File: src/rtl/serial_adder_if.sv
// Request/result bundle for the bit-serial adder: operands and start in,
// busy/done status and the registered result out.
interface serial_adder_if #(
    parameter int WIDTH = 8
);
    logic             start;
    logic [WIDTH-1:0] a;
    logic [WIDTH-1:0] b;
    logic             cin;
    logic             busy;
    logic             done;
    logic [WIDTH-1:0] sum;
    logic             cout;

    modport master (
        output start, a, b, cin,
        input  busy, done, sum, cout
    );

    modport slave (
        input  start, a, b, cin,
        output busy, done, sum, cout
    );
endinterface

File: src/rtl/serial_adder.sv
// Bit-serial adder: one combinational full adder plus a registered carry
// produce a WIDTH-bit sum over WIDTH shift cycles.

// Combinational 1-bit full adder.
module fac (
    input  logic x,
    input  logic y,
    input  logic carry_in,
    output logic z,
    output logic carry_out
);
    assign z         = x ^ y ^ carry_in;
    assign carry_out = (x & y) | (carry_in & (x ^ y));
endmodule

module serial_adder #(
    parameter  int WIDTH = 8,
    localparam int CNT_W = $clog2(WIDTH + 1)
) (
    input  logic          clk,
    input  logic          rst,
    serial_adder_if.slave bus
);
    typedef enum logic [1:0] {
        IDLE,
        SHIFT,
        DONE
    } state_t;

    localparam logic [CNT_W-1:0] LAST = CNT_W'(WIDTH - 1);

    state_t           state;
    logic [WIDTH-1:0] ra;
    logic [WIDTH-1:0] rb;
    logic [WIDTH-1:0] racc;
    logic             carry;
    logic [CNT_W-1:0] cnt;
    logic             z;
    logic             carry_out;

    fac u_fac (
        .x        (ra[0]),
        .y        (rb[0]),
        .carry_in (carry),
        .z        (z),
        .carry_out(carry_out)
    );

    // Controller and datapath: load on accept, shift LSB-first, publish on the last shift.
    always_ff @(posedge clk or posedge rst) begin
        if (rst) begin
            state    <= IDLE;
            ra       <= '0;
            rb       <= '0;
            racc     <= '0;
            carry    <= 1'b0;
            cnt      <= '0;
            bus.busy <= 1'b0;
            bus.done <= 1'b0;
            bus.sum  <= '0;
            bus.cout <= 1'b0;
        end else begin
            case (state)
                IDLE: begin
                    bus.done <= 1'b0;
                    if (bus.start) begin
                        ra       <= bus.a;
                        rb       <= bus.b;
                        racc     <= '0;
                        carry    <= bus.cin;
                        cnt      <= '0;
                        state    <= SHIFT;
                        bus.busy <= 1'b1;
                    end
                end
                SHIFT: begin
                    ra    <= {1'b0, ra[WIDTH-1:1]};
                    rb    <= {1'b0, rb[WIDTH-1:1]};
                    racc  <= {z, racc[WIDTH-1:1]};
                    carry <= carry_out;
                    cnt   <= cnt + 1'b1;
                    if (cnt == LAST) begin
                        state    <= DONE;
                        bus.done <= 1'b1;
                        bus.sum  <= {z, racc[WIDTH-1:1]};
                        bus.cout <= carry_out;
                    end
                end
                DONE: begin
                    bus.done <= 1'b0;
                    // The DONE->IDLE edge also accepts a waiting request, giving one
                    // result per WIDTH+1 cycles; requests during SHIFT are ignored.
                    if (bus.start) begin
                        ra       <= bus.a;
                        rb       <= bus.b;
                        racc     <= '0;
                        carry    <= bus.cin;
                        cnt      <= '0;
                        state    <= SHIFT;
                        bus.busy <= 1'b1;
                    end else begin
                        state    <= IDLE;
                        bus.busy <= 1'b0;
                    end
                end
                default: begin
                    state    <= IDLE;
                    bus.busy <= 1'b0;
                    bus.done <= 1'b0;
                end
            endcase
        end
    end
endmodule

File: src/flat_wrapper.sv
// flat-port wrapper written by rule: the top's interface ports become plain ports
module serial_adder_flat 
#(
    parameter  int WIDTH = 8,
    localparam int CNT_W = $clog2(WIDTH + 1)
)
  (clk, rst, bus_start, bus_a, bus_b, bus_cin, bus_busy, bus_done, bus_sum, bus_cout);
  serial_adder_if #(.WIDTH(WIDTH)) bus_i ();
  input  logic clk;
  input  logic rst;
  input wire logic [$bits(bus_i.start)-1:0] bus_start;
  input wire logic [$bits(bus_i.a)-1:0] bus_a;
  input wire logic [$bits(bus_i.b)-1:0] bus_b;
  input wire logic [$bits(bus_i.cin)-1:0] bus_cin;
  output wire logic [$bits(bus_i.busy)-1:0] bus_busy;
  output wire logic [$bits(bus_i.done)-1:0] bus_done;
  output wire logic [$bits(bus_i.sum)-1:0] bus_sum;
  output wire logic [$bits(bus_i.cout)-1:0] bus_cout;
  assign bus_i.start = bus_start;
  assign bus_i.a = bus_a;
  assign bus_i.b = bus_b;
  assign bus_i.cin = bus_cin;
  assign bus_busy = bus_i.busy;
  assign bus_done = bus_i.done;
  assign bus_sum = bus_i.sum;
  assign bus_cout = bus_i.cout;
  serial_adder #(.WIDTH(WIDTH)) u_core (.clk(clk), .rst(rst), .bus(bus_i));
endmodule
File: config.mk
export PLATFORM = asap7
export DESIGN_NAME = serial_adder_flat
export DESIGN_NICKNAME = d
export VERILOG_FILES = /design/src/rtl/serial_adder_if.sv /design/src/rtl/serial_adder.sv /design/src/flat_wrapper.sv
export SDC_FILE = /design/constraint.sdc
export NUM_CORES = 1
export LEC_CHECK = 0
export BUFFER_PORTS_ARGS = -buffer_cell BUFx2_ASAP7_75t_R
export CAP_MARGIN = 30
export CELL_PAD_IN_SITES_DETAIL_PLACEMENT = 1
export CELL_PAD_IN_SITES_GLOBAL_PLACEMENT = 2
export CORE_ASPECT_RATIO = 1.5
export CORE_MARGIN = 1
export CORE_UTILIZATION = 42
export CORNER = TC
export DETAILED_ROUTE_END_ITERATION = 8
export GPL_ROUTABILITY_DRIVEN = 0
export PLACE_DENSITY = 0.93
export SYNTH_ARGS = -nofsm -noshare
export SYNTH_HDL_FRONTEND = slang
export SYNTH_SLANG_ARGS = --single-unit
export TNS_END_PERCENT = 5
File: constraint.sdc
# times in ps, capacitances in fF
create_clock -name clk -period 510 [get_ports clk]
set_input_delay 102 -clock clk [delete_from_list [all_inputs] [get_ports clk]]
set_output_delay 102 -clock clk [all_outputs]
set_load 1 [all_outputs]
Yosys cells after proc, flatten, opt, wreduce, memory -nomap -nowiden
Cells that the tools add are included.
{ "word_totals": {"reg_bits": 42, "wordCells": 49} }
{ "classes": {"n_addsub": 1, "n_eq_ne": 6, "n_mux": 19, "bitwise": 6, "n_reduce_logical": 7} }
{ "op_table": {"columns": ["op", "count"], "rows": [
  ["8-bit case mux with 2 select lines", 3],
  ["8-bit 2-to-1 mux", 3],
  ["4-bit case mux with 2 select lines", 1],
  ["2-bit AND reduction", 4],
  ["1-bit 2-to-1 mux", 6],
  ["2-bit case mux with 3 select lines", 1],
  ["4-bit by 1-bit adder with 4-bit output, second input constant", 1],
  ["4-bit by 3-bit == test with 1-bit output, second input constant", 1],
  ["2-bit 2-to-1 mux", 2],
  ["4-bit 2-to-1 mux", 1],
  ["2-bit by 1-bit inequality test with 1-bit output, second input constant", 2],
  ["1-bit case mux with 3 select lines", 1],
  ["1-bit AND", 2],
  ["2-bit by 1-bit == test with 1-bit output, second input constant", 1],
  ["2-bit == test, second input constant", 1],
  ["2-bit zero test", 1],
  ["2-bit inequality test, second input constant", 1],
  ["1-bit case mux with 2 select lines", 1],
  ["2-bit nonzero test", 1],
  ["2-bit OR reduction", 1],
  ["1-bit bitwise XOR", 2],
  ["1-bit NOT", 1],
  ["1-bit OR", 1]
]} }

Depth between registers and ports, before layout
Gate-level depths: netlist (run 1).
{ "depth": {"word_depth": 4, "mapped_depth": 5, "depth_no_buf": 4} }

Cells and area by module
From an unflattened synthesis (run 1), not the netlist that was laid out.
{ "hier_totals": {"cells_unflattened": 169, "area_unflattened_um2": 26.638} }
{ "by_module_without_submodules": {"columns": ["mod", "n_inst", "cells_per_inst", "area_per_inst_um2", "seq_area_each_um2"], "rows": [
  ["serial_adder", 1, 166, 26.288, 15.542],
  ["fac", 1, 3, 0.350, 0.000]
]} }

Least setup slack after synthesis (run 1)
No wires, ideal clock.
{ "synth_path": {"kind": "input to register", "from": "input port bus_start", "to": "register u_core.cnt[1]", "arrival_ps": 214.9, "required_ps": 482.0, "slack_ps": 267.1, "stages": 5, "cell_sequence": "AND2x6 AO21x2 BUFx6f OA21x2 OAI22x1"} }
{ "synth_between": {"elab_chain_cells": 2} }
{ "synth_lines": {"columns": ["item", "line_no", "source"], "rows": [
  ["from (decl)", "flat_wrapper.sv:11", "input wire logic [$bits(bus_i.start)-1:0] bus_start;"],
  ["2-bit by 1-bit inequality test with 1-bit output (no source line)", null, null],
  ["2-bit AND reduction (no source line)", null, null],
  ["to (signal assigned)", "serial_adder.sv:81", "cnt <= cnt + 1'b1;"],
  ["to (decl)", "serial_adder.sv:37", "logic [CNT_W-1:0] cnt;"]
]} }
Every way passes these cells.
A chain may end at the register's enable or synchronous reset.

Worst setup path after layout (run 1)
{ "layout_path": {"from": "register u_core.state[0]", "to": "register u_core.bus.sum[6] (netlist name)"} }
{ "layout_between": {"elab_chain_cells": 2} }
{ "layout_lines": {"columns": ["item", "line_no", "source"], "rows": [
  ["from (decl)", "serial_adder.sv:32", "state_t state;"],
  ["from (signal assigned)", "serial_adder.sv:52", "state <= IDLE;"],
  ["from (signal assigned)", "serial_adder.sv:72", "state <= SHIFT;"],
  ["from (signal assigned)", "serial_adder.sv:83", "state <= DONE;"],
  ["2-bit by 1-bit == test with 1-bit output", "serial_adder.sv:63", "case (state)"],
  ["2-bit AND reduction (no source line)", null, null]
]} }
Every way passes these cells.

==> results.cfg, run 1 <==
[clocking]
clock_path_buffers = 2
clock-sinks = 41
htree_num_levels = 2
cts_root_buf = BUFx2
postCtsSetupBuffers = 0
ctsHoldBuffers = 0
cts_resized = 0
cts_tree = built
cts_buffers = 5
clk_latency_ps = 54
path_clk_slew_ps = 37

[timing]
hold_violations = 0
period_needed_ps = 296
timing.hold.ws_ps = 57.6
period_share = 0.580
setup_tns_ps = 0
rsz0062_at_grt = false
clock_skew_ps = 5.50
max_slew_margin = 0.453
worst_pin_slew_ps = 175
setup_viol = 0
drv_slew = 0
fmax_ghz = 3.38

[flow_run]
cap_violations = 0

[routing]
vias_per_cell = 5.58
dr.pass1.iters = 2
drt-initial-drc-count = 37
m4WireLength_um = 29
drc_errors = 0
route.m3.wl_um = 254
drt-total-wl_um = 474
wl_m2_um = 174
wire_per_inst_um = 1.55
dr_total_vias = 1709
ant_nets = 0

[critical_path]
cpMaxStageDelayCell = AND5x1
worst_r2r_endpoint = u_core.bus.sum[6]
start_kind = register
crit_family = simple AND/OR/NAND/NOR gates
worstPathCellList = INVx1 -> AND5x1 -> OA21x2
worst_setup_path_end_kind = register
r2r_start = u_core.state[0]
slowest_delay_ps = 112
r2r_cells = 3
path_class = register to register
worst-path-buf-inv = 1
cp.arrival_ps = 333
worstSetupPathDepth = 3
crit_required_ps = 547
path_max_fanout = 20
r2r_setup_slack_ps = 214

[finish]
register_area_um2 = 15.5
design_area_um2 = 32.8
post-route-util = 0.521
multiInputGateArea_um2 = 9.00
n_antenna_cell = 0
final_nets = 254
drive_gt1_frac = 0.274
areaGrowthSynthToFinish_pct = 22.1
nFillCells = 430
mostFrequentLayoutCells = DFFASRHQNx1 (41), TIEHIx1 (41), BUFx2 (36), INVx1 (33), NOR2x1 (16)

[power_and_ir_drop]
p_comb_frac = 0.417
power_switching_uw = 150
powerDensity_nw_per_um2 = 12200
p_sw_frac = 0.373
seqPwrFrac = 0.459
internal_power_uw = 252
total_leakage_power_nw = 17.8
clockPowerShare = 0.124
peakVddDrop_v = 0.00242

[yosys]
synth-seq-area-share = 0.578
netlist_instances = 162
syn_avg_cell_area_um2 = 0.166
syn_area_um2 = 26.9
yosysWarnings = 1
synth.distinct_cells = 21
synth-seq-cells = 41

[placed_design]
dpl-instance-area_um2 = 32.1
dpl.hpwl_um = 357
portBuffers = 30

[die]
die_y_um = 11.8
io_pins = 31
start_util = 0.427
die_w_um = 8.53
die_area_um2 = 101
rows = 36
fp.coreArea_um2 = 63.0

[global_route]
overflow = 0
grt_pass1_vias = 1748
grt_pass1_wl_um = 804
grt_start_max_net_pins = 23
track_usage = 0.0635

[hold_path]
min_path_type = register to register
min-delay-start = u_core.bus.done
min_to = u_core.bus.done
holdPathStages = 1

[status]
status = finished, final reports clean
[worst max-delay path by stage]
| stage | from | end | slack (ps) |
|---|---|---|---|
| final | u_core.state[0] | u_core.bus.sum[6] | 214 |
| after global placement | bus_start | u_core.cnt[1] | 210 |
| after CTS | u_core.state[0] | u_core.bus.sum[5] | 214 |
| after global routing | u_core.state[0] | u_core.bus.sum[6] | 202 |
| after detailed placement | bus_start | u_core.cnt[1] | 209 |
| after floorplan | bus_start | u_core.cnt[1] | 267 |
[layer usage]
| metal | GRT usage | part of all wire |
|---|---|---|
| M7 | 0 | 0 |
| M6 | 0 | 0 |
| M5 | 0.0170 | 0.032 |
| M4 | 0.0223 | 0.061 |
| M3 | 0.140 | 0.54 |
| M2 | 0.130 | 0.37 |
[per-stage QoR]
step / total power [mW] / cells / setup slack, ps
2_1_floorplan: 0.334 / 202 / 267
3_3_place_gp: 0.353 / 298 / 210
3_5_place_dp: 0.356 / 298 / 209
4_1_cts: 0.405 / 306 / 214
5_1_grt: 0.418 / 306 / 202
6_report: 0.402 / 306 / 214
[worst reg2reg max path, stage by stage (launching register included)]
cell and delay (ps):
DFFASRHQNx1 83, INVx1 34, AND5x1 112, OA21x2 51
[logic make-up (layout without fill, tap and decap cells)]
| kind of cell | Yosys count | after routing | share of synthesized area |
|---|---|---|---|
| other | 1 | 41 | 0.00163 |
| adder cells (fa/ha/maj) | 1 | 1 | 0.00759 |
| AO/OA/AOI/OAI | 42 | 42 | 0.201 |
| flip-flops | 41 | 41 | 0.578 |
| AND/OR/NAND/NOR | 37 | 37 | 0.126 |
| buffers and inverters | 40 | 72 | 0.0862 |
[flip-flops by register name (all words and copies together), names as in the netlist]
register,flops
u_core.bus.done,1
u_core.rb,8
u_core.bus.busy,1
u_core.bus.cout,1
u_core.carry,1
u_core.cnt,4
u_core.state,2
u_core.racc,7
u_core.bus.sum,8
u_core.ra,8
[power by group through the flow]
stage	logic [mW]	clock network (mW)	registers, mW
floorplan	0.151	0	0.183
global placement	0.165	0	0.187
detailed placement	0.169	0	0.188
CTS	0.169	0.0508	0.185
global route	0.178	0.0529	0.187
finish	0.168	0.0498	0.185
[Yosys cell counts]
| cell | instances | area, um2 |
|---|---|---|
| NOR2x1 | 16 | 1.40 |
| AND2x2 | 3 | 0.262 |
| AO21x2 | 1 | 0.102 |
| AO221x1 | 5 | 0.729 |
| AND2x6 | 1 | 0.175 |
| AO21x1 | 5 | 0.437 |
| AOI21x1 | 1 | 0.117 |
| DFFASRHQNx1 | 41 | 15.5 |
| NAND2x1 | 12 | 1.05 |
| INVx1 | 33 | 1.44 |
| BUFx2 | 2 | 0.146 |
| FAx1 | 1 | 0.204 |
| OA21x2 | 10 | 1.02 |
| BUFx6f | 5 | 0.729 |
| AND3x1 | 2 | 0.175 |
| AO221x2 | 10 | 1.60 |
| TIEHIx1 | 1 | 0.0437 |
| AND5x1 | 1 | 0.117 |
| OAI22x1 | 8 | 1.17 |
| AO32x1 | 2 | 0.233 |
| OR4x1 | 2 | 0.204 |
[cell type report]
cell class,count,share of cell area
clock buffer,7,0.0187
sequential,41,0.473
multi-input combinational,80,0.274
tie,41,0.0546
timing repair buffer,31,0.0693
clock inverter,1,0.00222
inverter,33,0.0440
tap,72,0.0639
Note: power is estimated with default switching activity, not from simulation.
==> inputs of run 2 (changes only) <==
- CORE_UTILIZATION: 42 -> 36
- PLACE_DENSITY: 0.93 -> 0.85
- clock period: 510 -> 270 ps (I/O delays scaled with it)
==> run 2 against run 1 <==
  * Global-route usage decreased by 0.99 points
  * Worst setup slack got worse by 190 ps
  * Critical path depth grew 1
  * Sequential power increased by 88%
  * Flip-flop and latch count unchanged
  * Final area rose by 1.9%
  * Sequential share of layout area decreased by 0.89 points
  * Highest routed layer unchanged
==> results.cfg, run 2 (synthesis gave the netlist of run 1 again) <==
[status]
status = finished, final reports clean

[critical_path]
startpoint = u_core.state[0]
start_kind = register
r2r_setup_slack_ps = 19
endpoint = u_core.bus.sum[6]
r2r_cells = 4
path_class = register to register
path_max_fanout = 14
crit_required_ps = 308
r2r_start = u_core.state[0]
worst_setup_path_end_kind = register
cp.arrival_ps = 288
worst_r2r_endpoint = u_core.bus.sum[6]

[die]
rows = 38
start_util = 0.373
io_pins = 31
die_w_um = 9.06
die_y_um = 12.6
die_area_um2 = 114
fp.coreArea_um2 = 72.0

[finish]
mostFrequentLayoutCells = DFFASRHQNx1 (41), TIEHIx1 (41), BUFx2 (35), INVx1 (33), NOR2x1 (16)
n_antenna_cell = 0
register_area_um2 = 15.5
nFillCells = 475
post-route-util = 0.465
largestRegisters = u_core.bus.sum x8, u_core.ra x8, u_core.rb x8
multiInputGateArea_um2 = 9.00
drive_gt1_frac = 0.289
final_nets = 259
areaGrowthSynthToFinish_pct = 24.4

[timing]
max_slew_margin = 0.614
period_share = 0.928
period_needed_ps = 251
clock_skew_ps = 6.32
fmax_ghz = 3.99
worst_pin_slew_ps = 124
drv_slew = 0
hold_violations = 0
fin_ws_ps = 19.4
setup_viol = 0
rsz0062_at_grt = false
setup_tns_ps = 0

[clocking]
clock_path_buffers = 2
clock-sinks = 41
cts_resized = 0
ctsHoldBuffers = 0
path_clk_slew_ps = 40
postCtsSetupBuffers = 0
clk_latency_ps = 55
cts_tree = built
cts_root_buf = BUFx2
cts_buffers = 5
htree_num_levels = 2

[placed_design]
portBuffers = 30
dpl.hpwl_um = 348
dpl_worst_slack_ps = 26.3

[routing]
vias_per_cell = 5.39
m4WireLength_um = 46
ant_nets = 0
drt-total-wl_um = 464
top_layer = M5
wire_per_inst_um = 1.47
wl_m2_um = 157
route.m3.wl_um = 244
dr.pass1.iters = 4
drt-initial-drc-count = 57
dr_total_vias = 1697
drc_errors = 0

[global_route]
grt_pass1_wl_um = 768
track_usage = 0.0536
grt_pass1_vias = 1721
overflow = 0
grt_start_max_net_pins = 42

[power_and_ir_drop]
total_leakage_power_nw = 18.7
clockPowerShare = 0.124
seqPwrFrac = 0.451
powerDensity_nw_per_um2 = 23000
peakVddDrop_v = 0.00425
p_comb_frac = 0.425
p_sw_frac = 0.372
internal_power_uw = 484
power_switching_uw = 287

[flow_run]
cap_violations = 0

[hold_path]
min_path_type = input pin to register
==> run 2: cell count changes in the layout (fill, tap and decap cells not counted) <==
cell,before,now
BUFx3,1,5
BUFx2,36,35
BUFx6f,0,1
INVx4,0,1
==> run 2: how the worst min path moves through the flow <==
stage | depth (start not counted) | endpoint | start | slack (ps)
floorplan | 1 | u_core.bus.done | u_core.bus.done | 56
global placement | 1 | u_core.bus.done | u_core.bus.done | 60
detailed placement | 1 | u_core.bus.done | u_core.bus.done | 59
CTS | 2 | u_core.rb[1] | bus_b[1] | 13
global route | 2 | u_core.rb[1] | bus_b[1] | 11
finish | 2 | u_core.rb[1] | bus_b[1] | 14
==> run 2: area by class of cell <==
class,count,area share
clock inverter,2,0.00479
tap,76,0.0662
sequential,41,0.464
tie,41,0.0536
inverter,33,0.0431
multi-input combinational,80,0.269
clock buffer,6,0.0161
timing repair buffer,36,0.0828
==> run 2: power groups by stage <==
| stage | sequential, mW | combinational [mW] | clock [mW] |
|---|---|---|---|
| floorplan | 0.346 | 0.285 | 0 |
| global placement | 0.355 | 0.327 | 0 |
| detailed placement | 0.354 | 0.331 | 0 |
| CTS | 0.349 | 0.332 | 0.0978 |
| global route | 0.353 | 0.347 | 0.102 |
| finish | 0.348 | 0.328 | 0.0958 |
==> run 2: worst max-delay path, cell delays in order (launching register included) <==
cell and delay (ps):
DFFASRHQNx1 82, INVx1 33, AND5x1 51, BUFx3 37
OA21x2 29
==> run 2: layer usage <==
layer	up-vias	track usage
M3	86	0.118
M6	0	0
M7	-	0
M4	16	0.0257
M5	0	0.0198
M1	646	-
M2	949	0.0965
==> run 2: metrics by stage <==
| stage | std cells | instance area, um2 | power (mW) | hold WS, ps |
|---|---|---|---|---|
| 2_1_floorplan | 202 | 28.6 | 0.631 | 56.2 |
| 3_3_place_gp | 307 | 32.8 | 0.682 | 59.7 |
| 3_5_place_dp | 307 | 32.8 | 0.686 | 59.3 |
| 4_1_cts | 315 | 33.5 | 0.779 | 13.1 |
| 5_1_grt | 315 | 33.5 | 0.803 | 10.6 |
| 6_report | 315 | 33.5 | 0.771 | 14.1 |
==> inputs of run 3 (changes only) <==
- CORE_ASPECT_RATIO: 1.5 -> 0.7
==> run 3 against run 2 <==
  * Sequential share of layout area rose by 0.99 points
  * Worst setup slack got worse by 0.49 ps
  * Register-to-register slack about the same
  * Global-route usage is 0.078 points lower
  * First-iteration DRC count rose by 35%
  * Critical path depth rose by 1
  * Flip-flop and latch count did not move
  * Worst hold slack improved by 1.4 ps
==> results.cfg, run 3 (synthesis gave the netlist of run 1 again) <==
[routing]
wire_per_inst_um = 1.64
drc_errors = 0
drt-total-wl_um = 477
drt-initial-drc-count = 77
ant_nets = 0
dr_total_vias = 1761
dr.pass1.iters = 4
vias_per_cell = 6.05

[status]
status = finished, final reports clean

[clocking]
clock_path_buffers = 2
postCtsSetupBuffers = 0
htree_num_levels = 2
clock-sinks = 41
path_clk_slew_ps = 40
cts_buffers = 5
ctsHoldBuffers = 0
cts_resized = 0
cts_tree = built
clk_latency_ps = 55
cts_root_buf = BUFx2

[placed_design]
dpl_worst_slack_ps = 24.6
portBuffers = 30
dpl.hpwl_um = 353

[finish]
areaGrowthSynthToFinish_pct = 21.8
mostFrequentLayoutCells = DFFASRHQNx1 (41), TIEHIx1 (41), BUFx2 (35), INVx1 (33), NOR2x1 (16)
final_nets = 259
n_antenna_cell = 0
drive_gt1_frac = 0.289
largestRegisters = u_core.bus.sum x8, u_core.ra x8, u_core.rb x8

[timing]
fin_ws_ps = 18.9
period_needed_ps = 251
setup_tns_ps = 0
hold_violations = 0
worst_pin_slew_ps = 133
setup_viol = 0
period_share = 0.930
max_slew_margin = 0.584
rsz0062_at_grt = false
drv_slew = 0
fmax_ghz = 3.98
clock_skew_ps = 5.25

[critical_path]
worst_setup_path_end_kind = register
worstSetupPathDepth = 5
crit_required_ps = 309
start_kind = register
slowest_delay_ps = 83
cpMaxStageDelayCell = DFFASRHQNx1
worstPathCellList = AND2x6 -> AO21x2 -> BUFx6f -> NOR2x1 -> AO221x2
worst_r2r_endpoint = u_core.ra[0]
path_class = register to register
cp.arrival_ps = 290
endpoint = u_core.ra[0]
startpoint = u_core.state[0]
r2r_setup_slack_ps = 19
path_max_fanout = 18
r2r_start = u_core.state[0]
crit_family = flip-flops
worst-path-buf-inv = 1
r2r_cells = 5

[power_and_ir_drop]
powerDensity_nw_per_um2 = 23600
total_leakage_power_nw = 18.7
peakVddDrop_v = 0.00716

[global_route]
grt_pass1_wl_um = 752
track_usage = 0.0528
grt_pass1_vias = 1578
grt_start_max_net_pins = 42
overflow = 0

[die]
die_y_um = 9.23
die_w_um = 12.3
die_area_um2 = 114
rows = 26
fp.coreArea_um2 = 72.0
io_pins = 31
start_util = 0.373

[flow_run]
cap_violations = 0

[hold_path]
min_path_type = input pin to register
-- run 3: cell counts in the layout (fill, tap and decap cells not counted) --
No cell type changed its count.
-- run 3: metal layers --
layer / routed length [um] / track usage / vias up
M6: 0 / 0 / 0
M2: 205 / 0.133 / 1006
M1: - / - / 646
M5: 21 / 0.0207 / 0
M4: 38 / 0.0220 / 24
M3: 212 / 0.0871 / 85
M7: 0 / 0 / -
-- run 3: worst min path at each step --
stage	startpoint	endpoint	slack, ps	cells after the start
after detailed placement	u_core.racc[1]	u_core.racc[1]	61	1
after CTS	bus_a[6]	u_core.ra[6]	14	2
after global placement	u_core.bus.done	u_core.bus.done	61	1
final	bus_a[5]	u_core.ra[5]	15	2
after global routing	bus_a[5]	u_core.ra[5]	11	2
after floorplan	u_core.bus.done	u_core.bus.done	56	1
-- run 3: final cells by class --
type,instances,area (um2)
Inverter,33,1.44
Sequential cell,41,15.5
Multi-Input combinational cell,80,9.00
Clock inverter,2,0.160
Timing Repair Buffer,36,2.77
Tie cell,41,1.79
Fill cell,458,39.3
Tap cell,52,1.52
Clock buffer,6,0.539
-- run 3: worst reg2reg max path: cells and delay by family, from the launching register on --
family / cells / stage delay (ps)
flops: 1 / 83
compound gates: 2 / 64
simple gates: 2 / 57
buf+inv: 1 / 32
-- run 3: metrics by stage --
step	hold slack (ps)	cells	power, mW	utilization	cell area [um2]
6_report	15.5	291	0.773	0.455	32.8
5_1_grt	10.7	291	0.807	0.455	32.8
4_1_cts	14.4	291	0.781	0.455	32.8
3_5_place_dp	61.0	283	0.688	0.445	32.1
3_3_place_gp	61.2	283	0.682	0.445	32.1
2_1_floorplan	56.2	202	0.631	-	28.6
-- run 3: report_power, final --
group          switching, mW  leakage, nW  internal (mW)
logic                  0.166         11.0          0.164
clock network         0.0613        0.759         0.0347
registers             0.0616         6.90          0.286
total                  0.289         18.7          0.484
